===== config.mk =====
export PLATFORM = ihp-sg13g2
export DESIGN_NAME = key_debouncer
export DESIGN_NICKNAME = d
export VERILOG_FILES = /design/src/rtl/key_debouncer.sv
export SDC_FILE = /design/constraint.sdc
export NUM_CORES = 1
export LEC_CHECK = 0
export BUFFER_PORTS_ARGS = -buffer_cell sg13g2_buf_2
export CORE_ASPECT_RATIO = 0.8
export CORE_UTILIZATION = 64
export CTS_CLUSTER_SIZE = 5
export DETAILED_ROUTE_END_ITERATION = 16
export PLACE_DENSITY = 0.85
export SLEW_MARGIN = 25
export SYNTH_ARGS = -nofsm -noshare
export SYNTH_HDL_FRONTEND = slang
export SYNTH_SLANG_ARGS = --single-unit

===== constraint.sdc =====
create_clock -name FPGA_CLK1_50 -period 3.8 [get_ports FPGA_CLK1_50]
set_clock_uncertainty 0.05 [all_clocks]
set_input_delay 1.14 -clock FPGA_CLK1_50 [delete_from_list [all_inputs] [get_ports FPGA_CLK1_50]]
set_output_delay 1.14 -clock FPGA_CLK1_50 [all_outputs]
set_load 0.02 [all_outputs]

===== src/rtl/key_debouncer.sv =====
// -----------------------------------------------------------------------------
// key_debouncer
//   Conditioning stage for active-low board push-buttons. Each key channel
//   has a two-flop synchronizer, a stability counter and a two-state
//   (UP/DOWN) acceptance FSM. It produces a clean level and one-cycle
//   press/release pulses.
//
//   Optional long-press detector: define KEY_DEBOUNCER_LONG_PRESS_EN to build
//   a per-channel hold timer. This timer emits one key_long pulse
//   LONG_PRESS_COUNT cycles after the key_press pulse. Without the macro,
//   key_long is tied to 0 and no hold timer exists.
//
//   Every output comes from a register, so there is no combinational path
//   from KEY to any output.
// -----------------------------------------------------------------------------

// One debounce channel. It sees only the synchronized pin (0 = pressed).
module key_debouncer_channel #(
    parameter int DEBOUNCE_COUNT   = 1_000_000,
    parameter int LONG_PRESS_COUNT = 50_000_000
) (
    input  logic clk,
    input  logic rst_n,
    input  logic pin,
    output logic level,
    output logic press,
    output logic lift,
    output logic held
);

    // The stability counter only needs to reach DEBOUNCE_COUNT-1. It clears
    // on that value, so it never wraps.
    localparam int                 CNT_W    = $clog2(DEBOUNCE_COUNT);
    localparam logic [CNT_W-1:0]   CNT_LAST = CNT_W'(DEBOUNCE_COUNT - 1);

    // A legal configuration needs a window of at least two cycles and a
    // long-press time beyond the debounce time.
    localparam bit CFG_OK = (DEBOUNCE_COUNT >= 2) && (LONG_PRESS_COUNT > DEBOUNCE_COUNT);

    typedef enum logic {
        UP   = 1'b0,
        DOWN = 1'b1
    } state_t;

    state_t           state;
    logic [CNT_W-1:0] cnt;
    logic             mismatch;
    logic             accept;

    // A mismatch means the synchronized pin disagrees with the accepted
    // state: pin low while UP, or pin high while DOWN.
    assign mismatch = (state == UP) ? ~pin : pin;

    // The change is accepted when the last cycle of the window still
    // disagrees with the accepted state.
    assign accept   = mismatch && (cnt == CNT_LAST);

    // DOWN is a register, so level is glitch-free.
    assign level    = (state == DOWN);

    // Acceptance FSM, stability counter and press/release event registers.
    always_ff @(posedge clk or negedge rst_n) begin
        if (!rst_n) begin
            state <= UP;
            cnt   <= '0;
            press <= 1'b0;
            lift  <= 1'b0;
        end else begin
            // Events default low, so each pulse lasts exactly one cycle.
            press <= 1'b0;
            lift  <= 1'b0;
            if (mismatch) begin
                if (accept) begin
                    cnt <= '0;
                    if (state == UP) begin
                        state <= DOWN;
                        press <= 1'b1;
                    end else begin
                        state <= UP;
                        lift  <= 1'b1;
                    end
                end else begin
                    cnt <= cnt + 1'b1;
                end
            end else begin
                // Agreement, even for one cycle, restarts the window.
                // Bounce therefore never accumulates.
                cnt <= '0;
            end
        end
    end

`ifdef KEY_DEBOUNCER_LONG_PRESS_EN
    localparam int                  HOLD_W    = $clog2(LONG_PRESS_COUNT + 1);
    localparam logic [HOLD_W-1:0]   HOLD_MAX  = HOLD_W'(LONG_PRESS_COUNT);
    localparam logic [HOLD_W-1:0]   HOLD_LAST = HOLD_W'(LONG_PRESS_COUNT - 1);

    logic [HOLD_W-1:0] hold_cnt;

    // Hold timer: counts cycles spent in DOWN and saturates at the limit.
    // It fires once when it reaches the limit, so a long press gives one
    // pulse with no repeat.
    always_ff @(posedge clk or negedge rst_n) begin
        if (!rst_n) begin
            hold_cnt <= '0;
            held     <= 1'b0;
        end else begin
            held <= 1'b0;
            // Stay-in-DOWN cycles only. The entry edge and the release edge
            // both leave the timer at 0.
            if ((state == DOWN) && !accept) begin
                if (hold_cnt != HOLD_MAX) begin
                    hold_cnt <= hold_cnt + 1'b1;
                    held     <= (hold_cnt == HOLD_LAST);
                end
            end else begin
                hold_cnt <= '0;
            end
        end
    end
`else
    assign held = 1'b0;
`endif

    // Runtime guards: the configuration must be legal, and press and release
    // must never coincide.
    a_cfg_ok: assert property (@(posedge clk) CFG_OK);
    a_press_xor_lift: assert property (@(posedge clk) disable iff (!rst_n) !(press && lift));

endmodule

// Top level: synchronizes the raw pins and instantiates one channel per key.
module key_debouncer #(
    parameter int NUM_KEYS         = 2,
    parameter int DEBOUNCE_COUNT   = 1_000_000,
    parameter int LONG_PRESS_COUNT = 50_000_000
) (
    input  logic                FPGA_CLK1_50,
    input  logic                rst,
    input  logic [NUM_KEYS-1:0] KEY,
    output logic [NUM_KEYS-1:0] key_level,
    output logic [NUM_KEYS-1:0] key_press,
    output logic [NUM_KEYS-1:0] key_release,
    output logic [NUM_KEYS-1:0] key_long
);

    logic [NUM_KEYS-1:0] sync_meta;
    logic [NUM_KEYS-1:0] sync_key;

    // Two-flop synchronizer. Both stages reset to 1 (released), so a held
    // key after reset goes through the full debounce window.
    always_ff @(posedge FPGA_CLK1_50 or negedge rst) begin
        if (!rst) begin
            sync_meta <= '1;
            sync_key  <= '1;
        end else begin
            // NOTE: non-blocking assignments make the two stages shift
            // together. With blocking assignments, sync_key would take KEY
            // in the same edge and the synchronizer would collapse to one
            // flop.
            sync_meta <= KEY;
            sync_key  <= sync_meta;
        end
    end

    // Fully independent channels. Events on several keys in the same cycle
    // are all reported in that cycle.
    for (genvar i = 0; i < NUM_KEYS; i++) begin : g_chan
        key_debouncer_channel #(
            .DEBOUNCE_COUNT  (DEBOUNCE_COUNT),
            .LONG_PRESS_COUNT(LONG_PRESS_COUNT)
        ) u_chan (
            .clk  (FPGA_CLK1_50),
            .rst_n(rst),
            .pin  (sync_key[i]),
            .level(key_level[i]),
            .press(key_press[i]),
            .lift (key_release[i]),
            .held (key_long[i])
        );
    end

endmodule


==> results.toml, run 1 <==
[clock_network]
path_clk_slew_ps = 50
cts_tree = "done"
max-clock-path-buffers = 2
postCtsSetupRepairBufs = 0
cts_resized = 0
holdBufCountCts = 0
insertion_delay_ps = 230
cts_sinks = 50
cts-htree-levels = 3
cts_root_buffer = "buf_4"
cts_buffers = 9

[die]
die_w_um = 129
core_um2 = 6690
io_pins = 12
fp-row-count = 19
die_h_um = 110
start_util_pct = 67.1
die_area_um2 = 14100
taps = 0

[global_route]
grt_max_degree = 9
grt_pass1_wl_um = 10100
grt_antenna_before_repair = 0
grt_pass1_vias = 1758
grt_usage_pct = 6.34
grt_overflow_total = 0

[placement]
hpwlAfterDp_um = 4500
port_buffers = 9
gp_congestion = 0.465

[detailed_routing]
metal4_length_um = 146
wl_metal2_um = 3190
wl_per_cell_um = 22.3
dr.max_layer_used = "Metal4"
drt_first_iter_violations = 73
drt_first_pass_iters = 4
dr_wl_metal3_um = 2700
drtAntennaViolNets = 0
viasPerCell = 6.47
drc = 0
wirelength_um = 6030
vias = 1748

[run]
maxCapViolCount = 0

[critical_path]
crit_chain = "buf_2"
critPathTopFamily = "flip-flops"
path_max_fanout = 5
arrival_ps = 590
worst-path-buf-inv = 1
crit_type = "flop to primary output"
end_kind = "primary output"
critPathMaxStageDelay_ps = 230
cp.required_ps = 2610
worstSetupStartpointType = "flop"
crit_slowest_cell = "dfrbpq_1"

[pwr]
p_switching_uw = 131
switching_share_pct = 13.9
leakagePower_nw = 144
combPwrFrac_pct = 2.0
p_clk_share_pct = 21.7
pwr-share-seq_pct = 76.3
power_density_nw_per_um2 = 201
internal-power_uw = 813
ir_worst_vdd_mv = 0.955

[timing]
fmax_mhz = 562
report.final.slew_viol_count = 0
fin_crit_sh_pct = 46.8
period_minus_slack_ps = 1780
slew_headroom_pct = 87.0
rsz0062_at_grt = "no"
drv_fanout = 0
fin_setup_tns_ps = 0
hold_viol_final = 0
timing.hold.ws_ps = 146
setup_violations = 0
tightest_slew_ps = 325

[final_layout]
drive_gt1_share_pct = 8.15
area_growth_pct = 4.53
fin_util_pct = 70.1
nNetsFinal = 270
diodes = 0

[synth]
yosysMostFrequentCell = "dfrbpq_1"
yosysWarnings = 1
ys_top_cells_by_area = "dfrbpq_1 (55%), nor2_1 (4.7%), xnor2_1 (4.2%)"
synth.yosys.seq_area_share_pct = 54.6
synth_largest_area_cell = "dfrbpq_1"
ys.flop_type = "dfrbpq_1"
postSynthCellCount = 248
synth_top_cell_area_share_pct = 54.6
yosysUniqueCellTypes = 27
syn_area_um2 = 4490
synth_common_cells = "dfrbpq_1 (50), nor2_1 (29), nand4_1 (15)"
synth_seq_cells = 50
synth_area_per_cell_um2 = 18.1

[worst_hold_path]
hp-class = "flop to flop"

[outcome]
outcome = "complete, no violations"
==> area by class of cell <==
type                    instances  area [um^2]
multi-input cells             166         1800
fillers                       314         2000
flip-flops and latches         50         2450
clock buffers                   9          131
inverters                      14         76.2
tie cells                       2         14.5
clock inverters                 6         32.7
repair buffers                 23          183
==> final timing paths <==
path	from	endpoint	slack, ps	cells after the start
setup / recovery	g_chan[1].u_chan.level	key_level[1]	2020	1
hold / removal	sync_meta[0]	sync_key[0]	150	0
setup reg to reg	g_chan[1].u_chan.cnt[9]	g_chan[1].u_chan.cnt[19]	2270	4
hold reg to reg	sync_meta[0]	sync_key[0]	150	0
max in group asynchronous	rst	g_chan[0].u_chan.cnt[11]	2070	3
min in group asynchronous	rst	g_chan[1].u_chan.cnt[14]	1100	1
==> power groups by stage <==
stage / combinational [mW] / sequential [mW] / clock [mW]
CTS: 0.0189 / 0.720 / 0.209
global route: 0.0210 / 0.720 / 0.231
detailed placement: 0.0187 / 0.730 / 0
global placement: 0.0181 / 0.730 / 0
floorplan: 0.00865 / 0.729 / 0
finish: 0.0187 / 0.720 / 0.205
==> cell usage in the layout, fill, tap and decap left out, drive strengths merged <==
cell / count
buf: 32
o21ai: 10
tielo: 2
nor3: 11
nand4: 15
dfrbpq: 50
and3: 7
nor2: 29
nand3: 7
mux2: 8
or2: 2
and4: 4
nand2: 10
a21oi: 10
xnor2: 13
inv: 20
nor4: 12
nor2b: 3
or3: 10
and2: 4
xor2: 11
==> state kept, by name, summed over array words and instances, names as in the netlist <==
signal and flops:
g_chan.u_chan.cnt 40, g_chan.u_chan.level 2, g_chan.u_chan.lift 2, g_chan.u_chan.press 2, sync_key 2, sync_meta 2
==> stage by stage <==
step | power, mW | worst slack [ps] | instance area, um^2 | cells
finish | 0.944 | 2020 | 4690 | 270
global route | 0.971 | 1970 | 4690 | 270
CTS | 0.948 | 2000 | 4690 | 270
detailed placement | 0.749 | 1830 | 4530 | 255
global placement | 0.748 | 1860 | 4530 | 255
floorplan | 0.738 | 2290 | 4490 | 249
==> cell families after synthesis <==
group                  after synthesis  synth area share [%]
AND/OR/NAND/NOR                    114                  25.1
XOR/XNOR                            24                  7.77
AO/OA/AOI/OAI                       20                  4.05
other                                1                 0.162
multiplexers                         8                  3.24
buffers and inverters               31                  5.06
flip-flops                          50                  54.6
==> per-layer routing <==
| metal | GRT usage [%] | vias up |
|---|---|---|
| Metal1 | - | 934 |
| Metal2 | 15.8 | 780 |
| Metal3 | 10.0 | 34 |
| Metal4 | 0.0975 | 0 |
| Metal5 | 0 | - |
No activity file was read; power rests on OpenSTA's default activity.
==> inputs of run 2 (changes only) <==
--- a/config.mk
+++ b/config.mk
@@ -7,10 +7,10 @@
 export LEC_CHECK = 0
 export BUFFER_PORTS_ARGS = -buffer_cell sg13g2_buf_2
 export CORE_ASPECT_RATIO = 0.8
-export CORE_UTILIZATION = 64
+export CORE_UTILIZATION = 60
 export CTS_CLUSTER_SIZE = 5
 export DETAILED_ROUTE_END_ITERATION = 16
-export PLACE_DENSITY = 0.85
+export PLACE_DENSITY = 0.8
 export SLEW_MARGIN = 25
 export SYNTH_ARGS = -nofsm -noshare
 export SYNTH_HDL_FRONTEND = slang
==> constraint.sdc (replaced) <==
create_clock -name FPGA_CLK1_50 -period 1.75 [get_ports FPGA_CLK1_50]
set_clock_uncertainty 0.05 [all_clocks]
set_input_delay 0.525 -clock FPGA_CLK1_50 [delete_from_list [all_inputs] [get_ports FPGA_CLK1_50]]
set_output_delay 0.525 -clock FPGA_CLK1_50 [all_outputs]
set_load 0.02 [all_outputs]
==> run 2 against run 1 <==
Compared with the run above: combinational power is 140% higher; routed wire length is 0.48% higher; utilization is 5.1 points lower; worst hold slack better by 2.8 ps; cell count is 1.1% higher; critical path depth is 3 higher; sequential power is 120% higher; via count is 2.6% lower; sequential share of layout area is 0.32 points lower; clock power is 120% higher; critical path type is now flop to flop.
==> results.toml, run 2 (synthesized netlist as in run 1, its figures left out) <==
[outcome]
outcome = "complete, no violations"

[pwr]
p_clk_share_pct = 21.6
power_density_nw_per_um2 = 435
ir_worst_vdd_mv = 2.41
pwr-share-seq_pct = 76.2
leakagePower_nw = 177
p_switching_uw = 284
internal-power_mw = 1.77
switching_share_pct = 13.8
combPwrFrac_pct = 2.2
total_power_mw = 2.05

[critical_path]
arrival_ps = 1460
cp.required_ps = 1790
worstSetupStartpointType = "flop"
end_kind = "flop"
path_max_fanout = 6
crit_type = "flop to flop"

[detailed_routing]
dr_wl_metal3_um = 2710
drtAntennaViolNets = 0
viasPerCell = 6.24
wl_metal2_um = 3270
wirelength_um = 6060
wl_per_cell_um = 22.2
drt_first_iter_violations = 86
drt_first_pass_iters = 4
metal4_length_um = 88
drc = 0
vias = 1703

[final_layout]
fin_util_pct = 65.0
largest_reg_flops = 40
layout.cells.non_filler = 273
largest-register = "g_chan.u_chan.cnt"
mostFrequentLayoutCells = "dfrbpq_1 (50), nor2_1 (29), inv_1 (20)"
area_growth_pct = 5.18
drive_gt1_share_pct = 9.52
layout_commonest_cell = "dfrbpq_1"
diodes = 0
finalInstanceArea_um2 = 4720
nNetsFinal = 273

[global_route]
grt_pass1_vias = 1758
grt_antenna_before_repair = 0
grt_usage_pct = 6.01
grt_max_degree = 9
grt_overflow_total = 0
grt_pass1_wl_um = 10100

[die]
fp-row-count = 20
die_h_um = 112
die_w_um = 132
start_util_pct = 61.8
die_area_um2 = 14800
io_pins = 12
taps = 0
core_um2 = 7260

[timing]
fmax_mhz = 702
rsz0062_at_grt = "no"
period_minus_slack_ps = 1430
fin_ws_ps = 325
tightest_slew_ps = 318
timing.hold.ws_ps = 149
setup_violations = 0
fin_crit_sh_pct = 81.4
slew_headroom_pct = 87.3
report.final.slew_viol_count = 0
drv_fanout = 0
fin_setup_tns_ps = 0
hold_viol_final = 0

[worst_hold_path]
hp-class = "flop to flop"

[placement]
dp_cells = 258
hpwlAfterDp_um = 4390
place_area_um2 = 4550
gp_congestion = 0.466
port_buffers = 9
place_ws_ps = 370

[clock_network]
cts_sinks = 50
holdBufCountCts = 0
cts_buffers = 9
cts_tree = "done"
cts_resized = 0
path_clk_slew_ps = 50
insertion_delay_ps = 230
postCtsSetupRepairBufs = 0
max-clock-path-buffers = 2
cts-htree-levels = 3
cts_root_buffer = "buf_4"

[run]
maxCapViolCount = 0
[run 2: cell count changes in the layout (fill, tap and decap cells not counted)]
cell and change:
buf_1 -1, buf_2 +4
[run 2: final timing paths]
path / start / endpoint / slack [ps] / cells past startpoint
max: g_chan[0].u_chan.cnt[10] / g_chan[0].u_chan.cnt[19] / 320 / 4
min: sync_meta[0] / sync_key[0] / 150 / 0
max reg2reg: g_chan[0].u_chan.cnt[10] / g_chan[0].u_chan.cnt[19] / 320 / 4
min reg2reg: sync_meta[0] / sync_key[0] / 150 / 0
max in group asynchronous: rst / g_chan[1].u_chan.cnt[2] / 770 / 3
min in group asynchronous: rst / g_chan[0].u_chan.cnt[13] / 470 / 1
[run 2: per-layer routing]
| layer | vias to the layer above | GRT usage, % | part of all wire [%] |
|---|---|---|---|
| Metal1 | 937 | - | - |
| Metal4 | 0 | 0 | 1.5 |
| Metal2 | 750 | 15.6 | 54 |
| Metal5 | - | 0 | 0 |
| Metal3 | 16 | 9.35 | 45 |
[run 2: area by class of cell]
type | count | area (um^2)
clock buffer | 9 | 131
fill | 360 | 2540
timing repair buffer | 26 | 212
tie | 2 | 14.5
clock inverter | 6 | 32.7
sequential | 50 | 2450
multi-input combinational | 166 | 1800
inverter | 14 | 76.2
[run 2: critical path, cell delays in order (launching register included)]
cell and delay, ps:
dfrbpq_1 230, nand4_1 300, nor4_2 340, mux2_1 230, nor4_1 130
[run 2: power by group through the flow]
stage	Sequential, mW	Combinational, mW	Clock [mW]
5_1_grt	1.56	0.0509	0.491
3_5_place_dp	1.58	0.0446	0
6_report	1.56	0.0449	0.442
3_3_place_gp	1.58	0.0431	0
4_1_cts	1.56	0.0451	0.455
2_1_floorplan	1.58	0.0188	0
==> inputs of run 3 (changes only) <==
--- a/config.mk
+++ b/config.mk
@@ -7,10 +7,10 @@
 export LEC_CHECK = 0
 export BUFFER_PORTS_ARGS = -buffer_cell sg13g2_buf_2
 export CORE_ASPECT_RATIO = 0.8
-export CORE_UTILIZATION = 60
+export CORE_UTILIZATION = 54
 export CTS_CLUSTER_SIZE = 5
 export DETAILED_ROUTE_END_ITERATION = 16
-export PLACE_DENSITY = 0.8
+export PLACE_DENSITY = 0.76
 export SLEW_MARGIN = 25
 export SYNTH_ARGS = -nofsm -noshare
 export SYNTH_HDL_FRONTEND = slang
==> constraint.sdc (replaced) <==
create_clock -name FPGA_CLK1_50 -period 1.3 [get_ports FPGA_CLK1_50]
set_clock_uncertainty 0.05 [all_clocks]
set_input_delay 0.39 -clock FPGA_CLK1_50 [delete_from_list [all_inputs] [get_ports FPGA_CLK1_50]]
set_output_delay 0.39 -clock FPGA_CLK1_50 [all_outputs]
set_load 0.02 [all_outputs]
==> run 3 against run 2 <==
Compared with the run above: clock-buffer cell count did not move; non-clock buffer count rose by 34; cell count is 12% higher; flip-flop and latch count unchanged; via count up 9.7%; global-route usage down 0.30 points; combinational power grew 57%; maximum frequency is 12% higher; worst hold slack worse by 1.6 ps; routed wire length grew 3.9%; sequential share of layout area fell by 2.8 points; critical endpoint is now g_chan[0].u_chan.cnt[17].
==> results.toml, run 3 (synthesized netlist as in run 1, its figures left out) <==
[clock_network]
insertion_delay_ps = 240
path_clk_slew_ps = 50
cts_buffers = 9
cts-htree-levels = 3
max-clock-path-buffers = 2
cts_resized = 0
cts_sinks = 50
cts_tree = "done"
cts_root_buffer = "buf_4"
holdBufCountCts = 0

[timing]
timing.hold.ws_ps = 148
fmax_mhz = 789
slew_headroom_pct = 89.8
setup_violations = 0
fin_setup_tns_ps = 0
drv_fanout = 0
period_minus_slack_ps = 1270
tightest_slew_ps = 256
hold_viol_final = 0
fin_crit_sh_pct = 97.5
report.final.slew_viol_count = 0

[detailed_routing]
drc = 0
wirelength_um = 6300
drt_first_iter_violations = 87
viasPerCell = 6.09
wl_per_cell_um = 20.5
drtAntennaViolNets = 0
vias = 1869
drt_first_pass_iters = 4

[placement]
dp_cells = 290
hpwlAfterDp_um = 4770
port_buffers = 9
gp_congestion = 0.467

[global_route]
grt_pass1_wl_um = 10400
grt_pass1_vias = 1820
grt_overflow_total = 0
grt_max_degree = 9
grt_usage_pct = 5.71
grt_antenna_before_repair = 0

[critical_path]
startpoint = "g_chan[0].u_chan.cnt[2]"
path_max_fanout = 4
crit_slowest_cell = "dfrbpq_1"
arrival_ps = 1310
worstSetupStartpointType = "flop"
crit_chain = "nand4_1, nor4_2, buf_2, mux2_1, nor4_1"
end_kind = "flop"
critPathMaxStageDelay_ps = 230
reg2reg_from = "g_chan[0].u_chan.cnt[2]"
cp.required_ps = 1340
crit_type = "flop to flop"

[final_layout]
fillCellCount = 413
drive_gt1_share_pct = 9.77
area_growth_pct = 11.2
mostFrequentLayoutCells = "dfrbpq_1 (50), buf_1 (43), nor2_1 (29)"
layout.cells.non_filler = 307
nNetsFinal = 307
largest-register = "g_chan.u_chan.cnt"
diodes = 0
layout_commonest_cell = "dfrbpq_1"
largest_reg_flops = 40

[pwr]
ir_worst_vdd_mv = 5.68
leakagePower_nw = 210
power_density_nw_per_um2 = 554

[die]
core_um2 = 8040
taps = 0
die_w_um = 137
start_util_pct = 55.8
fp-row-count = 21
io_pins = 12
die_h_um = 117
die_area_um2 = 16000

[worst_hold_path]
min_from = "sync_meta[1]"
hp-class = "flop to flop"

[outcome]
outcome = "complete, no violations"

[run]
maxCapViolCount = 0
## run 3: cell types whose count changed in the layout (fill, tap and decap cells not counted), sizes merged
cell | before | now
buf | 35 | 69
## run 3: layer usage
metal | GRT usage (%) | wire length (um)
Metal2 | 14.2 | 3250
Metal3 | 9.30 | 2890
Metal4 | 0 | 153
Metal5 | 0 | 0
## run 3: timing repair
action | 4_1_cts | 5_1_grt
hold endpoints to repair | 0 | 0
endpoints found under the setup margin | 0 | 3
setup buffers | 0 | 2
## run 3: worst paths after layout
path	end	slack (ps)	cells past startpoint
min	sync_key[1]	150	0
min in group asynchronous	g_chan[0].u_chan.cnt[14]	340	1
max	g_chan[0].u_chan.cnt[17]	30	5
min reg2reg	sync_key[1]	150	0
max reg2reg	g_chan[0].u_chan.cnt[17]	30	5
max in group asynchronous	g_chan[1].u_chan.level	520	3
## run 3: cell type report
class                   count  area [um^2]  share of cell area, %
flip-flops and latches     50         2450                   49.1
multi-input cells         166         1800                   36.1
repair buffers             60          481                   9.64
clock buffers               9          131                   2.62
inverters                  14         76.2                   1.53
clock inverters             6         32.7                  0.655
tie cells                   2         14.5                  0.291
## run 3: critical path: cells and delay by family, from the launching register on
family	cells	cell delay [ps]
AND/OR/NAND/NOR	3	530
flip-flops	1	230
multiplexers	1	160
buffers and inverters	1	140
## run 3: per-stage QoR
step | cell area (um^2) | util [%] | power [mW] | worst slack [ps]
6_report | 4990 | 62.0 | 2.76 | 32.0
4_1_cts | 4970 | 61.8 | 2.79 | 66.2
5_1_grt | 4990 | 62.0 | 2.86 | -29.0
2_1_floorplan | 4490 | - | 2.16 | 96.3
3_5_place_dp | 4810 | 59.8 | 2.20 | 49.7
3_3_place_gp | 4810 | 59.8 | 2.20 | 116
## run 3: report_power, final
part | internal, mW | switching (mW) | total, mW
clock | 0.269 | 0.323 | 0.592
sequential | 2.09 | 0.00904 | 2.10
combinational | 0.0239 | 0.0464 | 0.0704
